==> src/rtl/node_out_window_counter.sv <==
// Samples a node's 1-bit output over back-to-back windows of WINDOW cycles.
// Each window produces a count of qualified ones and transitions, handed off via valid/ready.
module node_out_window_counter #(
  parameter int unsigned WINDOW = 40,
  parameter int unsigned CNT_W  = 6,
  parameter int unsigned IDX_W  = 10
) (
  input  logic             clk,
  input  logic             rst_n,
  input  logic             start,
  input  logic             stop,
  input  logic             node_out,
  input  logic             high,
  output logic [CNT_W-1:0] ones_cnt,
  output logic [CNT_W-1:0] edge_cnt,
  output logic [IDX_W-1:0] win_idx,
  output logic             res_valid,
  input  logic             res_ready,
  output logic             overrun,
  output logic             busy
);

  localparam int unsigned CYC_W = $clog2(WINDOW);

  typedef enum logic {IDLE, RUN} state_t;

  state_t             state, state_next;
  logic [CYC_W-1:0]   cyc;
  logic [CNT_W-1:0]   ones_acc, edge_acc;
  logic [IDX_W-1:0]   win_cnt;
  logic               prev;

  logic               sample_c, last_c, consume_c;
  logic [CNT_W-1:0]   ones_sum_c, edge_sum_c;

  // State register
  always_ff @(posedge clk or negedge rst_n) begin
    if (!rst_n) state <= IDLE;
    else        state <= state_next;
  end

  // Next state: stop wins over everything in RUN, start only matters in IDLE
  always_comb begin
    state_next = state;
    case (state)
      IDLE:    if (start) state_next = RUN;
      RUN:     if (stop)  state_next = IDLE;
      default: state_next = IDLE;
    endcase
  end

  // The first sample of a window never counts an edge, so windows stay independent
  always_comb begin
    sample_c   = (state == RUN) && !stop;
    last_c     = sample_c && (cyc == CYC_W'(WINDOW - 1));
    consume_c  = res_valid && res_ready;
    ones_sum_c = ones_acc + CNT_W'(node_out & high);
    edge_sum_c = edge_acc + CNT_W'((cyc != '0) && (node_out != prev));
  end

  always_ff @(posedge clk or negedge rst_n) begin
    if (!rst_n) begin
      busy      <= 1'b0;
      cyc       <= '0;
      ones_acc  <= '0;
      edge_acc  <= '0;
      win_cnt   <= '0;
      prev      <= 1'b0;
      ones_cnt  <= '0;
      edge_cnt  <= '0;
      win_idx   <= '0;
      res_valid <= 1'b0;
      overrun   <= 1'b0;
    end else begin
      busy <= (state_next == RUN);

      if ((state == IDLE) && start) begin
        cyc      <= '0;
        ones_acc <= '0;
        edge_acc <= '0;
        win_cnt  <= '0;
        overrun  <= 1'b0;
      end else if (sample_c) begin
        prev <= node_out;
        if (last_c) begin
          cyc      <= '0;
          ones_acc <= '0;
          edge_acc <= '0;
          win_cnt  <= win_cnt + IDX_W'(1);
        end else begin
          cyc      <= cyc + CYC_W'(1);
          ones_acc <= ones_sum_c;
          edge_acc <= edge_sum_c;
        end
      end

      // A held, unconsumed result is never overwritten; the new one is dropped
      if (last_c) begin
        if (!res_valid || consume_c) begin
          ones_cnt  <= ones_sum_c;
          edge_cnt  <= edge_sum_c;
          win_idx   <= win_cnt;
          res_valid <= 1'b1;
        end else begin
          overrun <= 1'b1;
        end
      end else if (consume_c) begin
        res_valid <= 1'b0;
      end
    end
  end

endmodule
==> config.mk <==
export PLATFORM = ihp-sg13g2
export DESIGN_NAME = node_out_window_counter
export DESIGN_NICKNAME = d
export VERILOG_FILES = /design/src/rtl/node_out_window_counter.sv
export SDC_FILE = /design/constraint.sdc
export NUM_CORES = 1
export LEC_CHECK = 0
export BUFFER_PORTS_ARGS = -buffer_cell sg13g2_buf_2
export CAP_MARGIN = 20
export CORE_MARGIN = 20
export CORE_UTILIZATION = 58
export DETAILED_ROUTE_END_ITERATION = 7
export GPL_TIMING_DRIVEN = 0
export PLACE_DENSITY = 0.87
export SYNTH_ARGS = -nofsm -noshare
export SYNTH_HDL_FRONTEND = slang
export SYNTH_SLANG_ARGS = --single-unit
==> constraint.sdc <==
create_clock -name clk -period 1.8 [get_ports clk]
set_clock_uncertainty 0.15 [all_clocks]
set_input_delay 0.54 -clock clk [delete_from_list [all_inputs] [get_ports clk]]
set_output_delay 0.54 -clock clk [all_outputs]
set_load 0.005 [all_outputs]
### Word level (Yosys, flattened, before mapping)

Cells that the tools add are included.

| cells by class | value |
|---|---|
| add/sub/neg operators | 4 |
| multipliers | 0 |
| div/mod/pow operators | 0 |
| order comparisons | 0 |
| eq/ne operators | 3 |
| shift-type cells | 0 |
| multiplexer cells | 21 |
| bitwise gates (word level) | 3 |
| reductions and logical operators | 16 |

Operator list:

| kind | count |
|---|---|
| two-way mux 6 bit | 9 |
| two-way mux 10 bit | 3 |
| adder 6 x 1 -> 6 bit | 2 |
| adder 10 x 1 -> 10 bit (second input constant) | 1 |
| two-way mux 1 bit | 8 |
| AND reduction 2 bit | 4 |
| adder 6 x 1 -> 6 bit (second input constant) | 1 |
| == test 6 bit (second input constant) | 1 |
| nonzero test 2 bit | 3 |
| nonzero test 6 bit | 1 |
| logical AND 1 bit | 5 |
| logical NOT 1 bit | 2 |
| inequality test 2 x 1 -> 1 bit (second input constant) | 1 |
| inverter 1 bit | 2 |
| case mux 1 bit (2 select lines) | 1 |
| bitwise AND 1 bit | 1 |
| logical OR 1 bit | 1 |
| inequality test 1 bit | 1 |

| word-level totals | value |
|---|---|
| register bits | 54 |
| latch bits | 0 |
| bits in writable memories | 0 |
| memory bits (read-only) | 0 |
| input port bits | 7 |
| logic and storage cells | 58 |
| memories | 0 |

### Logic depth before layout (Yosys ltp)

Gate-level depths: netlist of run 1.

| depth | value |
|---|---|
| depth after elaboration | 6 |
| mapped depth | 7 |

### Worst setup path before layout of run 1

No wires, ideal clock.

| timing | value |
|---|---|
| path type | input -> register |
| start point | input port stop |
| end point | register edge_cnt[5] |
| setup time | 127 ps |
| data arrival time | 1284 ps |
| required time | 1523 ps |
| path slack | 238 ps |
| cell stages on the path | 6 |
| path buffers | 2 |
| cells stage by stage | nand3b_1 -> or4_1 -> buf_4 -> buf_8 -> nor4_2 -> nor4_2 |

| on the way | value |
|---|---|
| cells in the longest elaborated chain, start to end | 4 |

Ends and longest elaborated chain:

| element | RTL line | RTL |
|---|---|---|
| start: declaration | 11 | `input logic stop,` |
| logical NOT 1 bit | 54 | `sample_c = (state == RUN) && !stop;` |
| logical AND 1 bit | 54 |  |
| logical AND 1 bit | 55 | `last_c = sample_c && (cyc == CYC_W'(WINDOW - 1));` |
| AND reduction 2 bit (no line) | -- |  |
| end signal: assignment | 101 | `edge_cnt <= edge_sum_c;` |
| end: declaration | 15 | `output logic [CNT_W-1:0] edge_cnt,` |

No other way between the ends.
A chain may end at the register's enable or synchronous reset.

### Worst setup path after layout of run 1

| timing | value |
|---|---|
| start point | input port stop |
| end point | register edge_acc[5] |

| on the way | value |
|---|---|
| cells in the longest elaborated chain, start to end | 6 |
| elaborated cells between the ends (all ways) | 7 |
| those cells by class | mux: 3; reduce/logical: 4 |

Ends and longest elaborated chain:

| element | RTL line | RTL |
|---|---|---|
| logical NOT 1 bit * | 54 |  |
| logical AND 1 bit * | 54 |  |
| logical AND 1 bit | 55 |  |
| two-way mux 6 bit | 85 | `if (last_c) begin` |
| two-way mux 6 bit | 83 | `end else if (sample_c) begin` |
| two-way mux 6 bit | 77 | `if ((state == IDLE) && start) begin` |
| end signal: assignment | 93 | `edge_acc <= edge_sum_c;` |
| end: declaration | 29 | `logic [CNT_W-1:0] ones_acc, edge_acc;` |

Mark *: on every way between the ends. The rest lies on a longest branch, timed or not. The select of a mux whose other input is x is not followed.

==> results of run 1 <==
==> state kept, by name, summed over array words and instances, names as in the netlist, 6 cells and up <==
name,count
ones_acc,6
win_cnt,10
edge_acc,6
edge_cnt,6
cyc,6
win_idx,10
ones_cnt,6
==> placed cells by master (no fill, tap or decap), drive strengths merged, types with 8 or more instances in the layout <==
master | Yosys | routed
buf | 15 | 77
nand4 | 9 | 9
xnor2 | 8 | 8
dfrbpq | 54 | 54
mux2 | 20 | 20
nand3 | 16 | 16
nand3b | 10 | 10
o21ai | 23 | 23
a22oi | 9 | 9
nor2 | 14 | 14
nand2 | 16 | 16
a21oi | 14 | 14
inv | 17 | 19
==> kinds of logic after synthesis <==
group / count (synthesis) / synth area share (%)
AND/OR/NAND/NOR: 102 / 20.9
flip-flops: 54 / 52.8
AO/OA/AOI/OAI: 51 / 10.2
buffers and inverters: 32 / 5.76
multiplexers: 20 / 7.24
XOR/XNOR: 11 / 3.19
==> cell type report <==
cell class | instances | share of cell area (%)
clock buffers | 9 | 2.33
multi-input cells | 184 | 37.1
inverters | 17 | 1.69
clock inverters | 2 | 0.194
flip-flops and latches | 54 | 47.2
plain buffers | 15 | 3.50
repair buffers | 53 | 7.94
==> worst reg2reg max path, stage delays in order (launching register included) <==
cell,delay (ns)
dfrbpq_1,0.19
buf_2,0.07
buf_1,0.15
nor2b_1,0.17
buf_2,0.12
buf_1,0.17
buf_2,0.13
buf_1,0.16
nand3b_1,0.14
a22oi_1,0.09
==> report_power, final <==
| part | total [mW] | switching, mW | internal (mW) |
|---|---|---|---|
| Combinational | 0.248 | 0.150 | 0.0977 |
| Clock | 0.446 | 0.258 | 0.188 |
| Sequential | 1.77 | 0.0525 | 1.72 |
| Total | 2.47 | 0.460 | 2.01 |
==> per-layer routing <==
| metal | vias to the layer above | GRT usage (%) |
|---|---|---|
| Metal5 | - | 0 |
| Metal4 | 2 | 0 |
| Metal3 | 55 | 10.3 |
| Metal2 | 1057 | 19.2 |
| Metal1 | 1133 | - |
==> repair_timing <==
item	4_1_cts	5_1_grt
gates resized for setup	2	1
cloned	0	0
setup buffers	0	1
endpoints found under the setup margin	10	4
hold endpoints to repair	0	0
==> final timing paths <==
path | endpoint | slack [ns] | depth (start not counted)
worst max-delay path | edge_acc[5] | 0.06 | 9
worst min-delay path | ones_acc[5] | 0.16 | 2
worst max register to register | edge_acc[2] | 0.12 | 9
worst min register to register | ones_acc[5] | 0.16 | 2
max in group asynchronous | win_cnt[3] | 0.38 | 4
min in group asynchronous | win_idx[7] | 0.55 | 2
==> key figures, run 1 <==
Run status
  • Status: complete, no violations

Power and ir drop
  • Worst vdd ir: 0.00288 V
  • Tot Pwr: approximately 2.5 mW
  • Cell Pwr Density: around 440 nW/um2
  • Pleak: approximately 180 nW

Synthesis
  • Most numerous cell in the Yosys netlist: dfrbpq_1
  • Average size of a mapped cell: 18.6 um2
  • Synth top cells by count: dfrbpq_1 (54), o21ai_1 (23), mux2_1 (20)
  • Syn Inst Count: 270
  • Dominant cells by area after synthesis: dfrbpq_1 (53%), mux2_1 (7.2%), o21ai_1 (4.2%)
  • Share of Yosys cell area claimed by the top area cell type: 52.8%
  • Register area share after synthesis: 52.8%
  • Register bit total from synthesis: 54
  • Top_reg_cell synth: dfrbpq_1
  • Mapped cell area: between 5000 and 6000 um2
  • Syn_nets: 277
  • Unique cell type count in the Yosys netlist: 33
  • Synth area leader: dfrbpq_1
  • Synth warn: 1

Min path
  • Min-Delay Startpoint: ones_acc[5]
  • Worst hold-check path type: flip-flop to flip-flop

Floorplanning
  • I/O pin count: 32
  • Die Ht: 133 um
  • Well Taps: 0
  • Core footprint: 8050 um2
  • Die area: 17700 um2
  • Die span in x: 133 um
  • Rows: 23
  • Initial core utilization: 62.2%

Setup path
  • Worst R2R Start: busy
  • WP buf/inv: 5
  • Worst-path cell chain: buf_2, nand3b_1, or4_1, buf_4, buf_2, buf_8, buf_1, a22oi_1, nand3_1
  • Worst Setup Start Kind: primary input
  • CP arrival: 1.71 ns
  • Crit-path max FO: 8
  • Crit path kind: primary input to flip-flop
  • CP top delay family: buffers and inverters
  • Required time worst endpoint: 1.77 ns
  • Crit path capture type: flip-flop
  • Slowest cell on crit path: or4_1
  • CP most frequent cell: buf_2
  • Crit. Startpoint: stop
  • Slowest stage delay, CP: 0.24 ns

STA
  • Tightest Pin Transition: 0.338 ns
  • Max-fanout violation count: 0
  • Max-slew violation count: 0
  • Crit share post-route: between 90% and 100%
  • Hold slack: 0.159 ns
  • Setup-failing EPs final: 0
  • Fin. Hold Viols: 0
  • Tmin final: 1.74 ns
  • Setup tns final: 0 ns
  • Final WS setup: 0.0603 ns
  • Fmax: 575 MHz
  • Slew margin rel.: slightly below 90%

Clock tree
  • # clock sinks: 54
  • Hold-fix buffers, CTS: 0
  • Clock Root Buffer: buf_4
  • Total CTS buffers: 9
  • Clk buf depth: 2
  • CTS tree: built
  • Worst skew pair latency: 0.24 ns
  • H-tree depth: 3
  • CTS clk-pin slew, worst paths: 0.05 ns

Final layout
  • Area Overhead vs Synth: 11.7%
  • Layout cell share with drive strength beyond 1: approximately 18%
  • Register area: roughly 2600 um2
  • Cell area after layout: about 5600 um2
  • Final cell count without fillers: roughly 330
  • Layout Nets: approximately 340
  • Multi-input combinational cell area: 2080 um2
  • Fillers: 381
  • Antenna cells: 0
  • Post-layout util: a little over two thirds

Global routing
  • Total track usage: between 7 and 8%
  • Global route overflow: 0
  • First-pass GRT wire length: 14100 um
  • Largest net degree at the start of global routing: 9
  • Initial antenna violation count: 0
  • Vias in the first global route: 2213

Flow run
  • Max-Cap Viols: 0

Drt
  • WL Metal2: 4780 um
  • Drt via density: 6.73
  • DRC: 0
  • Highest metal used: Metal5
  • Antenna viol nets, final: 0
  • Post-Route WL: between 9000 and 10000 um
  • Initial DRC Count: 101
  • WL Metal4: 352 um
  • Vias: 2247
  • Drt wl/cell: 27.0 um
  • Metal3 Wirelength: 3840 um
  • Iteration count of the initial detailed-routing pass: 4

Place
  • Setup WS pre-CTS: -0.336 ns
  • Post-DP HPWL: 6910 um
  • Placed Area: 5450 um2
  • IO buf count: 31
  • Cells after DPL: 322
  • Routability cong.: around 0.50
(Power assumes the default switching activity.)
==> run 2: changes to the inputs <==
--- a/config.mk
+++ b/config.mk
@@ -8,10 +8,10 @@
 export BUFFER_PORTS_ARGS = -buffer_cell sg13g2_buf_2
 export CAP_MARGIN = 20
 export CORE_MARGIN = 20
-export CORE_UTILIZATION = 58
+export CORE_UTILIZATION = 40
 export DETAILED_ROUTE_END_ITERATION = 7
 export GPL_TIMING_DRIVEN = 0
-export PLACE_DENSITY = 0.87
+export PLACE_DENSITY = 0.65
 export SYNTH_ARGS = -nofsm -noshare
 export SYNTH_HDL_FRONTEND = slang
 export SYNTH_SLANG_ARGS = --single-unit
==> run 2 against run 1 <==
Compared with the run above: via count down 2.9%; final cell count up 0.30%; sequential share of layout area down 0.076 points; core utilization down 22 points; critical endpoint is now win_idx[1].
==> key figures, run 2 (same netlist as run 1, synthesis figures left out) <==
Drt
  • Drt wl/cell: 26.1 um (-3.6%)
  • Post-Route WL: 8740 um (-3.3%)
  • Initial DRC Count: 138 (+37%)
  • Vias: 2181 (-2.9%)
  • DRC: 0 (unchanged)
  • Iteration count of the initial detailed-routing pass: 4 (unchanged)
  • Antenna viol nets, final: 0 (unchanged)
  • Drt via density: 6.51 (-3.2%)

Floorplanning
  • Die span in x: 152 um (+14%)
  • Die area: 23100 um2 (+31%)
  • I/O pin count: 32 (unchanged)
  • Initial core utilization: 42.5% (-20 points)
  • Core footprint: 11800 um2 (+46%)
  • Rows: 28 (+22%)
  • Die Ht: 152 um (+14%)
  • Well Taps: 0 (unchanged)

Power and ir drop
  • Cell Pwr Density: 437 nW/um2 (-0.72%)
  • Tot Pwr: 2.45 mW (-0.55%)
  • Pleak: 415 nW (+130%)
  • Worst vdd ir: 0.00378 V (+31%)

Global routing
  • Global route overflow: 0 (unchanged)
  • First-pass GRT wire length: 13900 um (-1.4%)
  • Largest net degree at the start of global routing: 9 (unchanged)
  • Initial antenna violation count: 0 (unchanged)
  • Total track usage: 5.26% (-1.8 points)
  • Vias in the first global route: 2203 (-0.45%)

STA
  • Setup-failing EPs final: 0 (unchanged)
  • Hold slack: 0.149 ns (-0.0100 ns)
  • Max-slew violation count: 0 (unchanged)
  • Max-fanout violation count: 0 (unchanged)
  • Crit share post-route: 98.9% (+2.2 points)
  • Tightest Pin Transition: 0.314 ns (-0.0244 ns)
  • Tmin final: 1.78 ns (+0.0398 ns)
  • Fmax: 562 MHz (-2.2%)
  • Slew margin rel.: 87.5% (+0.97 points)
  • Fin. Hold Viols: 0 (unchanged)

Setup path
  • Required time worst endpoint: 1.77 ns (about the same)
  • Crit path capture type: flip-flop
  • Crit path kind: primary input to flip-flop
  • Worst R2R Start: busy
  • Crit. Startpoint: stop
  • CP arrival: 1.75 ns (+0.04 ns)
  • Crit-path max FO: 8 (unchanged)
  • Worst Setup Start Kind: primary input

Clock tree
  • CTS tree: built
  • Clock Root Buffer: buf_4
  • H-tree depth: 3 (unchanged)
  • Clk buf depth: 2 (unchanged)
  • Worst skew pair latency: 0.23 ns (about the same)
  • CTS clk-pin slew, worst paths: 0.05 ns (about the same)
  • # clock sinks: 54 (unchanged)
  • Hold-fix buffers, CTS: 0 (unchanged)
  • Total CTS buffers: 9 (unchanged)

Place
  • Routability cong.: 0.501 (about the same)
  • Post-DP HPWL: 6730 um (-2.5%)
  • Cells after DPL: 322 (unchanged)
  • IO buf count: 31 (unchanged)

Final layout
  • Most frequent cells in the layout: dfrbpq_1 (54), buf_2 (36), buf_1 (27)
  • Layout Nets: 342 (+0.29%)
  • Final cell count without fillers: 335 (+0.30%)
  • Biggest regs: win_cnt x10, win_idx x10
  • Layout cell share with drive strength beyond 1: 17.9% (-0.054 points)
  • Antenna cells: 0 (unchanged)
  • Register area: 2650 um2 (unchanged)
  • Commonest non-fill, non-tap cell in the layout: dfrbpq_1
  • Fillers: 679 (+78%)
  • Area Overhead vs Synth: 11.9%
  • Multi-input combinational cell area: 2080 um2 (+0.17%)

Min path
  • Min-Delay Startpoint: overrun
  • Worst hold-check path type: flip-flop to flip-flop

Flow run
  • Max-Cap Viols: 0 (unchanged)

Run status
  • Status: complete, no violations
==> run 2: repair_timing <==
item                       in CTS  in global routing
setup endpoints to repair      10                 13
resized for setup               1                  2
setup buffers                   0                  2
==> run 2: worst paths after layout <==
path,slack [ns],cells after the start,endpoint
worst min-delay path,0.15,2,overrun
max in group asynchronous,0.37,4,win_cnt[6]
worst min register to register,0.15,2,overrun
worst max-delay path,0.02,8,win_idx[1]
worst max register to register,0.09,10,edge_cnt[5]
min in group asynchronous,0.59,2,win_idx[8]
==> run 2: cell type report <==
cell class | instances | area share (%)
inverters | 17 | 1.68
clock buffers | 9 | 2.33
plain buffers | 15 | 3.49
multi-input cells | 184 | 37.1
clock inverters | 2 | 0.194
flip-flops and latches | 54 | 47.2
repair buffers | 54 | 8.02
==> run 2: worst max-delay path: stages <==
cell and delay, ns:
buf_2 0.07, nand3b_1 0.17, buf_1 0.12, nor4_2 0.22, nand2_2 0.15, buf_8 0.11
buf_1 0.18, mux2_1 0.18
==> run 2: power breakdown <==
group | internal, mW | switching (mW)
logic | 0.0989 | 0.148
registers | 1.72 | 0.0507
clock network | 0.188 | 0.246
total | 2.01 | 0.445
==> run 2: through the flow <==
step	utilization, %	TNS [ns]	setup slack [ns]	instance area (um2)
floorplan	-	0	0.238	5010
global placement	44.9	0	0.0339	5290
detailed placement	46.2	-7.19	-0.323	5450
CTS	47.4	0	0.0135	5590
global route	47.6	-0.0420	-0.0130	5610
finish	47.6	0	0.0206	5610
==> run 2: per-layer routing <==
layer   GRT usage, %  vias up  routed length (um)
Metal1             -     1141                   -
Metal5             0        -                   0
Metal2          12.9     1014                4600
Metal4             0        0                 113
Metal3          8.61       26                4020
==> run 3: changes to the inputs <==
--- a/config.mk
+++ b/config.mk
@@ -5,7 +5,7 @@
 export SDC_FILE = /design/constraint.sdc
 export NUM_CORES = 1
 export LEC_CHECK = 0
-export BUFFER_PORTS_ARGS = -buffer_cell sg13g2_buf_2
+export BUFFER_PORTS_ARGS = -buffer_cell sg13g2_buf_4
 export CAP_MARGIN = 20
 export CORE_MARGIN = 20
 export CORE_UTILIZATION = 40
==> run 3 against run 2 <==
Compared with the run above: critical path depth unchanged; clock-buffer cell count unchanged; sequential share of layout area is 1.4 points lower; clock power about the same; design area increased by 3.0%; highest routed layer unchanged; global-route usage is 0.12 points higher; critical endpoint unchanged; largest power group unchanged.
==> key figures, run 3 (same netlist as run 1, synthesis figures left out) <==
Power and ir drop
  • Worst vdd ir: 0.00396 V (+4.9%)
  • Cell Pwr Density: 425 nW/um2 (-2.9%)
  • Tot Pwr: 2.45 mW (about the same)
  • Pleak: 405 nW (-2.3%)

Setup path
  • Crit-path max FO: 8 (unchanged)
  • Critical Path End: win_idx[1]
  • Crit path kind: primary input to flip-flop
  • Slowest cell on crit path: nor4_2
  • Required time worst endpoint: 1.77 ns (about the same)
  • CP arrival: 1.68 ns (-0.07 ns)
  • Worst Setup Start Kind: primary input
  • R2R cell count: 10 (unchanged)
  • CP most frequent cell: buf_1
  • Crit path capture type: flip-flop
  • WP buf/inv: 4 (unchanged)
  • Slack of the worst reg-to-reg path: 0.12 ns (+0.03 ns)
  • Worst-path cell chain: buf_4, nand3b_1, buf_1, nor4_2, nand2_2, buf_8, buf_1, mux2_1
  • Reg2reg end: ones_cnt[1]
  • Worst R2R Start: busy
  • Crit. Startpoint: stop
  • CP top delay family: simple AND/OR/NAND/NOR gates
  • Slowest stage delay, CP: 0.20 ns (-0.02 ns)
  • Stages on worst setup path: 8 (unchanged)

Clock tree
  • # clock sinks: 54 (unchanged)
  • CTS clk-pin slew, worst paths: 0.05 ns (about the same)
  • Worst skew pair latency: 0.23 ns (about the same)
  • CTS tree: built
  • Clock Root Buffer: buf_4
  • Clk buf depth: 2 (unchanged)
  • Total CTS buffers: 9 (unchanged)
  • H-tree depth: 3 (unchanged)

Floorplanning
  • Well Taps: 0 (unchanged)
  • Die span in x: 152 um (unchanged)
  • Rows: 28 (unchanged)
  • Initial core utilization: 42.5% (unchanged)
  • Die Ht: 152 um (unchanged)
  • I/O pin count: 32 (unchanged)
  • Core footprint: 11800 um2 (unchanged)
  • Die area: 23100 um2 (unchanged)

STA
  • Setup tns final: 0 ns (unchanged)
  • Setup-failing EPs final: 0 (unchanged)
  • Tmin final: 1.71 ns (-0.0728 ns)
  • Fin. Hold Viols: 0 (unchanged)
  • Slew margin rel.: 85.8% (-1.7 points)
  • Final WS setup: 0.0933 ns (+0.0728 ns)
  • Fmax: 586 MHz (+4.3%)
  • Crit share post-route: 94.8% (-4.0 points)
  • Max-slew violation count: 0 (unchanged)
  • Hold slack: 0.152 ns (+0.00314 ns)
  • Tightest Pin Transition: 0.356 ns (+0.0418 ns)
  • Max-fanout violation count: 0 (unchanged)

Drt
  • Drt wl/cell: 26.1 um (+0.14%)
  • Antenna viol nets, final: 0 (unchanged)
  • Post-Route WL: 8750 um (+0.14%)
  • Vias: 2170 (-0.50%)
  • DRC: 0 (unchanged)
  • Drt via density: 6.48 (-0.50%)
  • Initial DRC Count: 148 (+7.2%)
  • Iteration count of the initial detailed-routing pass: 4 (unchanged)

Final layout
  • Antenna cells: 0 (unchanged)
  • Layout cell share with drive strength beyond 1: 18.5% (+0.60 points)
  • Final cell count without fillers: 335 (unchanged)
  • Commonest non-fill, non-tap cell in the layout: dfrbpq_1
  • Layout Nets: 342 (unchanged)
  • Most frequent cells in the layout: dfrbpq_1 (54), buf_4 (42), buf_1 (24)
  • Cell area after layout: 5780 um2 (+3.0%)
  • Biggest regs: win_cnt x10, win_idx x10
  • Post-layout util: 49.0% (+1.4 points)
  • Area Overhead vs Synth: 15.3%

Flow run
  • Max-Cap Viols: 0 (unchanged)

Global routing
  • Global route overflow: 0 (unchanged)
  • Total track usage: 5.37% (+0.12 points)
  • First-pass GRT wire length: 14200 um (+1.9%)
  • Initial antenna violation count: 0 (unchanged)
  • Vias in the first global route: 2266 (+2.9%)
  • Largest net degree at the start of global routing: 9 (unchanged)

Place
  • Post-DP HPWL: 6750 um (+0.20%)
  • Routability cong.: 0.501 (+0.14%)
  • Cells after DPL: 323 (+0.31%)
  • Placed Area: 5620 um2 (+3.2%)
  • IO buf count: 31 (unchanged)
  • Setup WS pre-CTS: -0.328 ns (-0.00476 ns)

Min path
  • Worst hold-check path type: flip-flop to flip-flop
  • Worst Hold Depth: 2 (unchanged)

Run status
  • Status: complete, no violations
==> run 3: cell types whose count changed in the layout (fill, tap and decap cells not counted) <==
cell     change
buf_2       -28
buf_4       +31
nor2b_1      +1
nor2b_2      -1
buf_1        -3
==> run 3: cell type report <==
type	instances	area (um2)
clock buffers	9	131
multi-input cells	184	2080
clock inverters	2	10.9
inverters	17	94.3
flip-flops and latches	54	2650
fillers	679	6010
repair buffers	54	624
plain buffers	15	196
==> run 3: timing repair <==
| item | in CTS | in global routing |
|---|---|---|
| setup buffers | 1 | 0 |
| resized for setup | 1 | 4 |
| hold buffers | 0 | 0 |
| setup endpoints to repair | 12 | 19 |
==> run 3: worst register-to-register path, delay by kind of cell (launching register included) <==
kind	cells	stage delay (ns)
buf+inv	7	0.82
compound gates	2	0.20
simple gates	1	0.21
flops	1	0.19
==> run 3: how the worst min path moves through the flow <==
stage | startpoint | endpoint | slack [ns]
after floorplan | ones_acc[5] | ones_acc[5] | 0.12
after global placement | overrun | overrun | 0.14
after detailed placement | ones_acc[5] | ones_acc[5] | 0.14
after CTS | ones_acc[5] | ones_acc[5] | 0.15
after global routing | ones_acc[5] | ones_acc[5] | 0.17
final | overrun | overrun | 0.15
==> run 3: per-layer routing <==
layer | up-vias | routed length [um] | track usage (%)
Metal1 | 1138 | - | -
Metal2 | 985 | 4610 | 13.4
Metal3 | 47 | 3880 | 8.64
Metal4 | 0 | 260 | 0
Metal5 | - | 0 | 0
==> run 3: where the power goes <==
group,internal [mW],switching (mW),total [mW]
sequential,1.72,0.0523,1.77
clock,0.188,0.244,0.432
combinational,0.103,0.146,0.249
